**config.mk**
```make
export PLATFORM = asap7
export DESIGN_NAME = lcv_mul32_seq
export DESIGN_NICKNAME = d
export VERILOG_FILES = /design/src/rtl/lcv_mul32_seq.sv
export SDC_FILE = /design/constraint.sdc
export NUM_CORES = 1
export LEC_CHECK = 0
export ABC_AREA = 0
export BUFFER_PORTS_ARGS = -buffer_cell BUFx2_ASAP7_75t_R
export CAP_MARGIN = 30
export CORE_MARGIN = 2
export CORE_UTILIZATION = 55
export CORNER = BC
export CTS_CLUSTER_DIAMETER = 8
export DETAILED_ROUTE_END_ITERATION = 6
export PLACE_DENSITY = 0.75
export SYNTH_ARGS = -nofsm -noshare
export SYNTH_HDL_FRONTEND = slang
export SYNTH_SLANG_ARGS = --single-unit
```
**constraint.sdc**
```tcl
# times in ps, capacitances in fF
create_clock -name clk -period 800 [get_ports clk]
set_input_delay 160 -clock clk [delete_from_list [all_inputs] [get_ports clk]]
set_output_delay 160 -clock clk [all_outputs]
set_load 10 [all_outputs]
```
**src/rtl/lcv_mul32_seq.sv**
```systemverilog
// 32x32->64 multiply sequenced over one registered 17x17 signed multiplier.
// Optional: define LCV_MUL32_SEQ_EARLY_ZERO_EN to skip the multiplier for zero operands.
module lcv_mul32_seq (
  input  logic        clk,
  input  logic        rst,
  input  logic        inp_valid,
  output logic        inp_ready,
  input  logic [31:0] inp_a,
  input  logic [31:0] inp_b,
  input  logic        inp_signed,
  output logic        outp_valid,
  input  logic        outp_ready,
  output logic [63:0] outp_prod,
  output logic        outp_busy
);

  typedef enum logic [1:0] {
    S_IDLE,
    S_ISSUE,
    S_LAST,
    S_DONE
  } state_t;

  state_t             r_state;
  state_t             w_state_nxt;
  logic        [31:0] r_a;
  logic        [31:0] r_b;
  logic               r_sgn;
  logic        [1:0]  r_idx;
  logic        [63:0] r_acc;
  logic signed [33:0] r_prod;

  logic               w_latch;
  logic               w_acc_clr;
  logic               w_acc_en;
  logic               w_mul_en;
  logic               w_idx_clr;
  logic               w_idx_inc;
  logic               w_zero_op;

  logic signed [16:0] w_ah;
  logic signed [16:0] w_al;
  logic signed [16:0] w_bh;
  logic signed [16:0] w_bl;
  logic signed [16:0] w_mx;
  logic signed [16:0] w_my;
  logic signed [33:0] w_mp;
  logic        [1:0]  w_pp_idx;
  logic        [5:0]  w_shift;
  logic        [63:0] w_pp_ext;
  logic        [63:0] w_pp_sh;

  // Low halves are magnitude bits; only the high halves carry sign.
  assign w_ah = {r_sgn & r_a[31], r_a[31:16]};
  assign w_al = {1'b0, r_a[15:0]};
  assign w_bh = {r_sgn & r_b[31], r_b[31:16]};
  assign w_bl = {1'b0, r_b[15:0]};

  // idx[1] picks the a half, idx[0] the b half.
  assign w_mx = r_idx[1] ? w_ah : w_al;
  assign w_my = r_idx[0] ? w_bh : w_bl;
  assign w_mp = w_mx * w_my;

  // r_prod always holds the product issued one cycle earlier.
  assign w_pp_idx = (r_state == S_LAST) ? 2'd3 : (r_idx - 2'd1);

  always_comb begin
    w_shift = 6'd0;
    unique case (w_pp_idx)
      2'd0:    w_shift = 6'd0;
      2'd1:    w_shift = 6'd16;
      2'd2:    w_shift = 6'd16;
      default: w_shift = 6'd32;
    endcase
  end

  assign w_pp_ext = {{30{r_prod[33]}}, r_prod};
  assign w_pp_sh  = w_pp_ext << w_shift;

`ifdef LCV_MUL32_SEQ_EARLY_ZERO_EN
  assign w_zero_op = (inp_a == 32'd0) || (inp_b == 32'd0);
`else
  assign w_zero_op = 1'b0;
`endif

  always_comb begin
    w_state_nxt = r_state;
    w_latch     = 1'b0;
    w_acc_clr   = 1'b0;
    w_acc_en    = 1'b0;
    w_mul_en    = 1'b0;
    w_idx_clr   = 1'b0;
    w_idx_inc   = 1'b0;
    unique case (r_state)
      S_IDLE: begin
        if (inp_valid) begin
          w_latch   = 1'b1;
          w_acc_clr = 1'b1;
          w_idx_clr = 1'b1;
          if (w_zero_op) begin
            w_state_nxt = S_DONE;
          end else begin
            w_state_nxt = S_ISSUE;
          end
        end
      end
      S_ISSUE: begin
        w_mul_en  = 1'b1;
        w_acc_en  = (r_idx != 2'd0);
        w_idx_inc = 1'b1;
        if (r_idx == 2'd3) begin
          w_state_nxt = S_LAST;
        end
      end
      S_LAST: begin
        w_acc_en    = 1'b1;
        w_state_nxt = S_DONE;
      end
      S_DONE: begin
        if (outp_ready) begin
          w_state_nxt = S_IDLE;
        end
      end
      default: begin
        w_state_nxt = S_IDLE;
      end
    endcase
  end

  always_ff @(posedge clk or posedge rst) begin
    if (rst) begin
      r_state <= S_IDLE;
    end else begin
      r_state <= w_state_nxt;
    end
  end

  always_ff @(posedge clk or posedge rst) begin
    if (rst) begin
      r_a   <= 32'd0;
      r_b   <= 32'd0;
      r_sgn <= 1'b0;
    end else if (w_latch) begin
      r_a   <= inp_a;
      r_b   <= inp_b;
      r_sgn <= inp_signed;
    end
  end

  always_ff @(posedge clk or posedge rst) begin
    if (rst) begin
      r_idx <= 2'd0;
    end else if (w_idx_clr) begin
      r_idx <= 2'd0;
    end else if (w_idx_inc) begin
      r_idx <= r_idx + 2'd1;
    end
  end

  always_ff @(posedge clk or posedge rst) begin
    if (rst) begin
      r_prod <= '0;
    end else if (w_mul_en) begin
      r_prod <= w_mp;
    end
  end

  always_ff @(posedge clk or posedge rst) begin
    if (rst) begin
      r_acc <= 64'd0;
    end else if (w_acc_clr) begin
      r_acc <= 64'd0;
    end else if (w_acc_en) begin
      r_acc <= r_acc + w_pp_sh;
    end
  end

  assign inp_ready  = (r_state == S_IDLE) && !rst;
  assign outp_valid = (r_state == S_DONE);
  assign outp_busy  = (r_state != S_IDLE);
  assign outp_prod  = r_acc;

endmodule

```
==> results of run 1 <==
-- Yosys cell counts, types with 3 or more instances --
| cell type | number | area [µm²] |
|---|---|---|
| INVx1 | 472 | 20.65 |
| AND2x2 | 302 | 26.42 |
| FAx1 | 249 | 50.83 |
| NAND2x1 | 239 | 20.91 |
| XNOR2x2 | 191 | 30.63 |
| AO21x1 | 177 | 15.48 |
| DFFASRHQNx1 | 167 | 63.31 |
| OA21x2 | 167 | 17.04 |
| BUFx2 | 130 | 9.477 |
| MAJx2 | 104 | 13.65 |
| OR2x2 | 96 | 8.398 |
| AND3x1 | 92 | 8.048 |
| XOR2x2 | 88 | 14.11 |
| NOR2x1 | 73 | 6.386 |
| OAI21x1 | 60 | 6.998 |
| OR3x1 | 57 | 4.986 |
| AOI21x1 | 48 | 5.599 |
| OA211x2 | 28 | 3.266 |
| AO22x1 | 20 | 2.624 |
| AND4x1 | 19 | 1.939 |
| OR4x1 | 13 | 1.327 |
| AO32x1 | 11 | 1.283 |
| NAND3x1 | 11 | 1.764 |
| OA31x2 | 10 | 2.187 |
| AO211x2 | 8 | 1.866 |
| AO221x1 | 7 | 1.021 |
| AOI211x1 | 5 | 0.8748 |
| BUFx3 | 4 | 0.3499 |
| OR5x1 | 4 | 0.4666 |
| AOI22x1 | 3 | 0.4374 |
| BUFx6f | 3 | 0.4374 |
| NOR3x1 | 3 | 0.4811 |
| OA22x2 | 3 | 0.4374 |
| OAI22x1 | 3 | 0.4374 |
-- layout by cell type (no fill, tap or decap), types with 10 or more instances in the layout --
master and count:
INVx1 471, AND2x2 302, FAx1 249, NAND2x1 237, XNOR2x2 191, AO21x1 177, OA21x2 167, DFFASRHQNx1 167
TIEHIx1 167, BUFx2 135, MAJx2 104, OR2x2 95, AND3x1 92, XOR2x2 88, NOR2x1 73, OAI21x1 60
OR3x1 57, AOI21x1 48, BUFx3 38, OA211x2 28, AO22x1 20, AND4x1 19, BUFx16f 17, OR4x1 13
NAND3x1 11, AO32x1 11, OA31x2 10
-- worst max-delay path by stage --
| stage | from | endpoint | slack (ps) | cells after the start |
|---|---|---|---|---|
| floorplan | r_idx[1] | r_prod[30] | 45 | 29 |
| global placement | r_idx[1] | r_prod[30] | 37 | 27 |
| detailed placement | r_idx[0] | r_prod[30] | 44 | 25 |
| CTS | r_idx[1] | r_prod[30] | 40 | 26 |
| global route | r_idx[0] | r_prod[30] | 3 | 25 |
| finish | r_idx[0] | r_prod[30] | 34 | 25 |
-- final cells by class --
type,instances,share of cell area [%]
tie,167,1.969
sequential,167,17.07
clock inverter,14,0.5425
tap,184,1.447
multi-input combinational,2100,67.81
inverter,474,5.606
clock buffer,17,1.431
timing repair buffer,185,4.131
-- cell families after synthesis --
logic type | count (synthesis)
buf+inv | 614
compound gates | 557
flops | 167
fa+ha+maj | 353
other cells | 1
xor+xnor | 279
simple gates | 911
-- critical path: stages, from the launching register on --
cell,delay [ps]
DFFASRHQNx1,49
INVx2,29
AOI21x1,48
BUFx3,35
NAND2x1,19
FAx1,55
FAx1,41
INVx1,15
FAx1,35
INVx1,15
FAx1,31
INVx1,15
FAx1,30
INVx1,14
FAx1,64
OR2x2,30
MAJx2,20
MAJx2,18
MAJx2,18
OAI21x1,13
AO21x1,22
AO32x1,32
AO21x1,23
AO21x1,18
XOR2x2,24
OA21x2,14
-- per-layer routing --
metal	vias to the layer above	global-route usage [%]	share of wire, %
M4	200	2.465	12
M2	14080	25.17	33
M3	1812	23.73	52
M6	0	0	0.064
M7	-	0	0
M5	2	2.741	3.1
M1	8878	-	-
-- registers in the layout, indices dropped and copies added (netlist names) --
name	count
r_state	2
r_idx	2
r_prod	34
r_b	32
r_a	32
outp_prod	64
r_sgn	1
-- stage by stage --
step | hold WS, ps | utilization [%] | cell area [µm²] | std cells | worst slack, ps
2_1_floorplan | 40.18 | - | 353.3 | 3048 | 44.88
3_3_place_gp | 41.23 | 58.24 | 361.7 | 3267 | 37.32
3_5_place_dp | 42.18 | 58.49 | 363.3 | 3276 | 44.47
4_1_cts | 42.38 | 59.67 | 370.6 | 3307 | 39.74
5_1_grt | 43.60 | 59.72 | 370.9 | 3308 | 2.702
6_report | 42.43 | 59.72 | 370.9 | 3308 | 34.35
==> flow_summary.ini, run 1 <==
[floorplan]
die_area_um2 = 845.8
num_rows = 92
die_w_um = 29.08
initial_core_util_pct = 55.72
core_um2 = 621.1
ios = 136
fp.dieH_um = 29.08

[worst_setup_path]
worstSetupStartpointType = flop
ff2ff_path_depth = 25
critical_path_class = reg2reg
critPathRequiredTime_ps = 845
r2r_end = r_prod[30]
path_max_fanout = 17
cp-end-kind = flop
rrSetupSlack_ps = 34
r2r-start = r_idx[0]
worstPathArrival_ps = 811

[timing]
rsz0062_at_grt = no
finClkSkew_ps = 8.206
fin_crit_ps = 765.6
tightest_slew_ps = 355.2
finalHoldViolations = 0
maxSlewViolCount = 31
setup_violations = 0
max_freq_mhz = 1306
slew_headroom_pct = -10.99
period_share_pct = 95.71
finalSetupTns_ps = 0

[synthesis]
syn_inst = 2882
ys_types = 45
synth_comb_area_leader = simple AND/OR/NAND/NOR gates
ys_ff_latch = 167
synth-compound-area-share_pct = 17.55
ys_seq_area_share_pct = 18.29
ys_warn_count = 1
synthArstFlopShare_pct = 100.0
synth-adder-area-share_pct = 18.63
syn-cell-area_um2 = 346.1
synthSimpleGateAreaFrac_pct = 23.52
synth.avg_cell_area_um2 = 0.1201
synthXorXnorAreaFrac_pct = 12.93
synth_top_flop_cell = DFFASRHQNx1

[layout]
diodes = 0
multi_input_area_um2 = 251.5
drive_gt1_share_pct = 39.21
fill_cells = 3288
syn_to_final_growth_pct = 7.179
finalNetCount = 3430
ff_latch_area_um2 = 63.31

[clock_network]
cts_sinks = 167
cts_resized = 0
cts_tree = built
clock_latency_ps = 66
clkSlewWorstSetupHoldPaths_ps = 11
cts-root-buf = BUFx8
cts_buffers = 17
htree_levels = 4
cts_setup_buffers = 0
cts_buffer_depth = 2
hold_buffers = 0

[global_routing]
grt_max_degree = 109
first_global_vias = 23170
grt_pass1_wl_um = 12390
overflow = 0
grtUsageTotal_pct = 11.16

[drt]
route.detailed.drc = 0
wl_m4_um = 936
first_pass_iters = 6
totalWireLength_um = 7869
wl_m2_um = 2611
drt_iter0_markers = 582
via_per_inst = 7.550
drt.antenna.violating_nets = 0
wl_m3_um = 4069
wl_per_cell_um = 2.379
routed-via-count = 24970

[hold_path]
holdPathStages = 1
hold_path_end = outp_prod[63]
hold_start = outp_prod[63]
min_path_type = reg2reg

[placement]
portBuffers = 135
hpwlAfterDp_um = 6554
gp_congestion = 0.6242

[job]
cap_violations = 0

[run_status]
failed_checks = slew limit
status = finished, violations left
Power of run 1 is not shown: default switching activity piles up to over one toggle a cycle in this logic, so the estimate is an artifact.
==> inputs of run 2 (changes only) <==
--- a/config.mk
+++ b/config.mk
@@ -13,7 +13,7 @@
 export CORNER = BC
 export CTS_CLUSTER_DIAMETER = 8
 export DETAILED_ROUTE_END_ITERATION = 6
-export PLACE_DENSITY = 0.75
+export PLACE_DENSITY_LB_ADDON = 0.2
 export SYNTH_ARGS = -nofsm -noshare
 export SYNTH_HDL_FRONTEND = slang
 export SYNTH_SLANG_ARGS = --single-unit
==> run 2 against run 1 <==
Compared with the run above:
- the run still ends with slew limit unresolved
- setup slack worse by 19 ps
- die area stayed put
- critical endpoint unchanged
- final cell count is 0.15% higher
==> flow_summary.ini, run 2 (synthesis results as in run 1) <==
[clock_network]
htree_levels = 4
cts_buffer_depth = 2
cts_buffers = 17
cts_sinks = 167
cts-root-buf = BUFx8
clock_latency_ps = 64
cts_tree = built
clkSlewWorstSetupHoldPaths_ps = 12

[drt]
first_pass_iters = 6
via_per_inst = 7.589
drt.antenna.violating_nets = 0
drt_iter0_markers = 759
route.detailed.drc = 0
wl_per_cell_um = 2.450
totalWireLength_um = 8118
routed-via-count = 25140

[worst_setup_path]
crit_slowest_cell = FAx1
critPathRequiredTime_ps = 845
worstSetupStartpointType = flop
cp-end-kind = flop
path_max_fanout = 46
cpPeakStageDelay_ps = 68
worstPathArrival_ps = 829
cp_common_cell = FAx1
critical_path_class = reg2reg

[floorplan]
fp.dieH_um = 29.08
initial_core_util_pct = 55.72
die_w_um = 29.08
die_area_um2 = 845.8
ios = 136
core_um2 = 621.1
num_rows = 92

[layout]
diodes = 0
drive_gt1_share_pct = 39.31
final_area_um2 = 372.6
most-common-layout-cells = INVx1 (471), AND2x2 (302), FAx1 (249), NAND2x1 (237), XNOR2x2 (191)
layout_commonest_cell = INVx1
largest_reg_flops = 64
syn_to_final_growth_pct = 7.677
finalNetCount = 3434

[timing]
finalHoldViolations = 0
tightest_slew_ps = 330.9
period_share_pct = 98.02
setup_violations = 0
maxSlewViolCount = 35
max_freq_mhz = 1275
rsz0062_at_grt = yes
slew_headroom_pct = -3.415
finClkSkew_ps = 7.297
fin_crit_ps = 784.2

[global_routing]
first_global_vias = 23190
overflow = 0
grtUsageTotal_pct = 11.47
grt_max_degree = 108
grt_pass1_wl_um = 12710

[placement]
gp_congestion = 0.6138
portBuffers = 135
hpwlAfterDp_um = 6655
placed_area_um2 = 364.0

[hold_path]
min_path_type = reg2reg

[job]
cap_violations = 0

[run_status]
status = finished, violations left
failed_checks = slew limit
run 2: changes by cell type in the layout (fill, tap and decap cells not counted), sizes merged:
cell     change
BUF          +5
INV          -4
CKINVDC      +4
run 2: per-layer routing:
layer	vias up	share of wire (%)	wire, µm	track usage (%)
M1	8889	-	-	-
M4	163	11	919	2.636
M2	14380	35	2847	26.73
M5	2	2.4	195	2.118
M7	-	0	0	0
M3	1704	51	4152	24.14
M6	0	0.037	3	0
run 2: critical path, delay by kind of cell (launching register included):
family | cells | cell delay, ps
fa+ha+maj | 9 | 313
flops | 1 | 43
buf+inv | 6 | 135
simple gates | 3 | 74
xor+xnor | 1 | 24
compound gates | 7 | 152
run 2: what timing repair did:
item,in CTS,in global routing
endpoints found under the hold margin,0,0
gates resized for setup,0,1
setup buffers,0,2
setup endpoints to repair,0,5
hold buffers,0,0
run 2: layout make-up:
| type | instances | area [µm²] |
|---|---|---|
| multi-input cells | 2100 | 251.5 |
| fillers | 3380 | 248.4 |
| flip-flops and latches | 167 | 63.31 |
| inverters | 474 | 20.79 |
| repair buffers | 189 | 15.98 |
| tie cells | 167 | 7.305 |
| clock buffers | 18 | 5.482 |
| well taps | 184 | 5.365 |
| clock inverters | 14 | 2.901 |
run 2: through the flow:
| stage | hold WS (ps) | setup WS [ps] | TNS (ps) | instances | util, % |
|---|---|---|---|---|---|
| floorplan | 40.18 | 44.88 | 0 | 3048 | - |
| global route | 44.12 | -3.444 | -3.444 | 3313 | 60.00 |
| CTS | 42.25 | 24.28 | 0 | 3311 | 59.97 |
| finish | 41.59 | 15.84 | 0 | 3313 | 60.00 |
| detailed placement | 42.06 | 26.69 | 0 | 3279 | 58.62 |
| global placement | 41.66 | 24.46 | 0 | 3268 | 58.28 |
run 2: worst paths after layout:
| path | start | to | slack [ps] | depth (start not counted) |
|---|---|---|---|---|
| worst max-delay path | r_idx[1] | r_prod[30] | 16 | 26 |
| worst min-delay path | outp_prod[63] | outp_prod[63] | 42 | 1 |
| worst max register to register | r_idx[1] | r_prod[30] | 16 | 26 |
| worst min register to register | outp_prod[63] | outp_prod[63] | 42 | 1 |
| max in group asynchronous | rst | r_a[31] | 497 | 4 |
| min in group asynchronous | rst | outp_prod[32] | 109 | 2 |
Power of run 2 is left out for the same reason.
==> inputs of run 3 (changes only) <==
--- a/config.mk
+++ b/config.mk
@@ -9,7 +9,7 @@
 export BUFFER_PORTS_ARGS = -buffer_cell BUFx2_ASAP7_75t_R
 export CAP_MARGIN = 30
 export CORE_MARGIN = 2
-export CORE_UTILIZATION = 55
+export CORE_UTILIZATION = 35
 export CORNER = BC
 export CTS_CLUSTER_DIAMETER = 8
 export DETAILED_ROUTE_END_ITERATION = 6
==> run 3 against run 2 <==
Compared with the run above:
- the run now ends clean
- utilization is 21 points lower
- cell area grew 0.72%
- clock skew is 1.0 ps lower
- setup slack improved by 4.8 ps
- non-clock buffer count increased by 6
- highest routed layer is now M5
- critical path depth is the same
==> flow_summary.ini, run 3 (synthesis results as in run 1) <==
[run_status]
status = finished, final reports clean

[worst_setup_path]
cpPeakStageDelay_ps = 66
worstPathArrival_ps = 827
ff2ff_path_depth = 26
cp-end-kind = flop
critPathRequiredTime_ps = 848
worstSetupStartpointType = flop
critical_path_class = reg2reg
crit_slowest_cell = FAx1
cp_common_cell = FAx1
path_max_fanout = 38

[timing]
rsz0062_at_grt = no
maxSlewViolCount = 0
period_share_pct = 97.42
fin_crit_ps = 779.4
tightest_slew_ps = 242.1
finalSetupTns_ps = 0
finalHoldViolations = 0
timing.final.ws_setup_ps = 20.61
max_freq_mhz = 1283
setup_violations = 0
timing.hold.ws_ps = 41.73
finClkSkew_ps = 6.266
slew_headroom_pct = 24.35

[floorplan]
core_um2 = 974.2
ios = 136
die_area_um2 = 1256
initial_core_util_pct = 35.52
fp.dieH_um = 35.44
num_rows = 115
die_w_um = 35.44

[layout]
syn_to_final_growth_pct = 8.456
ff_latch_area_um2 = 63.31
utilization_pct = 38.53
layout_commonest_cell = INVx1
multi_input_area_um2 = 251.5
drive_gt1_share_pct = 39.43
largest_reg_flops = 64
fill_cells = 5116
diodes = 0
finalNetCount = 3440
most-common-layout-cells = INVx1 (471), AND2x2 (302), FAx1 (249), NAND2x1 (237), XNOR2x2 (191)

[clock_network]
cts_sinks = 167
htree_levels = 4
clock_latency_ps = 64
hold_buffers = 0
cts_buffer_depth = 2
clkSlewWorstSetupHoldPaths_ps = 13
cts-root-buf = BUFx8
cts_buffers = 17
cts_tree = built

[hold_path]
holdPathStages = 1
min_path_type = reg2reg

[placement]
portBuffers = 135
gp_congestion = 0.5860
hpwlAfterDp_um = 7334
dp_slack_ps = 37.70

[job]
cap_violations = 0

[global_routing]
first_global_vias = 22010
grtUsageTotal_pct = 8.458
overflow = 0
grt_pass1_wl_um = 13410
grt_max_degree = 97

[drt]
drt_iter0_markers = 680
routed-via-count = 24720
route.detailed.drc = 0
totalWireLength_um = 8967
wl_per_cell_um = 2.620
via_per_inst = 7.220
drt.antenna.violating_nets = 0
first_pass_iters = 6
[run 3: stage by stage]
step,cells,area (µm²)
6_report,3423,375.3
3_5_place_dp,3388,367.0
5_1_grt,3423,375.3
3_3_place_gp,3382,365.9
4_1_cts,3420,374.8
2_1_floorplan,3048,353.3
[run 3: repair_timing]
item,CTS,global route
setup buffers,0,2
gates resized for setup,0,0
setup endpoints to repair,0,1
[run 3: critical path: cells and delay by family, from the launching register on]
family / cells / cell delay, ps
AOI/OAI and AO/OA: 7 / 157
adders and majority gates: 9 / 320
and+or+nand+nor: 3 / 73
buffers and inverters: 6 / 118
DFF: 1 / 49
xor gates and xnor gates: 1 / 24
[run 3: path summary, 6_finish.rpt]
check	startpoint	to	slack, ps
hold reg to reg	outp_prod[63]	outp_prod[63]	42
min in group asynchronous	rst	outp_prod[26]	107
setup / recovery	r_idx[0]	r_prod[30]	21
setup reg to reg	r_idx[0]	r_prod[30]	21
hold / removal	outp_prod[63]	outp_prod[63]	42
max in group asynchronous	rst	r_a[9]	574
[run 3: per-layer routing]
metal / vias to the layer above / GRT usage, % / part of all wire (%) / routed length (µm)
M1: 8897 / - / - / -
M2: 14550 / 21.26 / 42 / 3794
M3: 1137 / 16.87 / 49 / 4374
M4: 132 / 1.395 / 6.9 / 617
M5: 0 / 1.532 / 2.0 / 181
M6: 0 / 0 / 0 / 0
M7: - / 0 / 0 / 0
[run 3: layout make-up]
cell class                 instances  area share (%)
inverter                         474           5.540
tie                              167           1.946
multi-input combinational       2100           67.01
tap                              288           2.238
sequential                       167           16.87
clock inverter                    12          0.5011
timing repair buffer             195           4.316
clock buffer                      20           1.585
Power of run 3 is left out for the same reason.
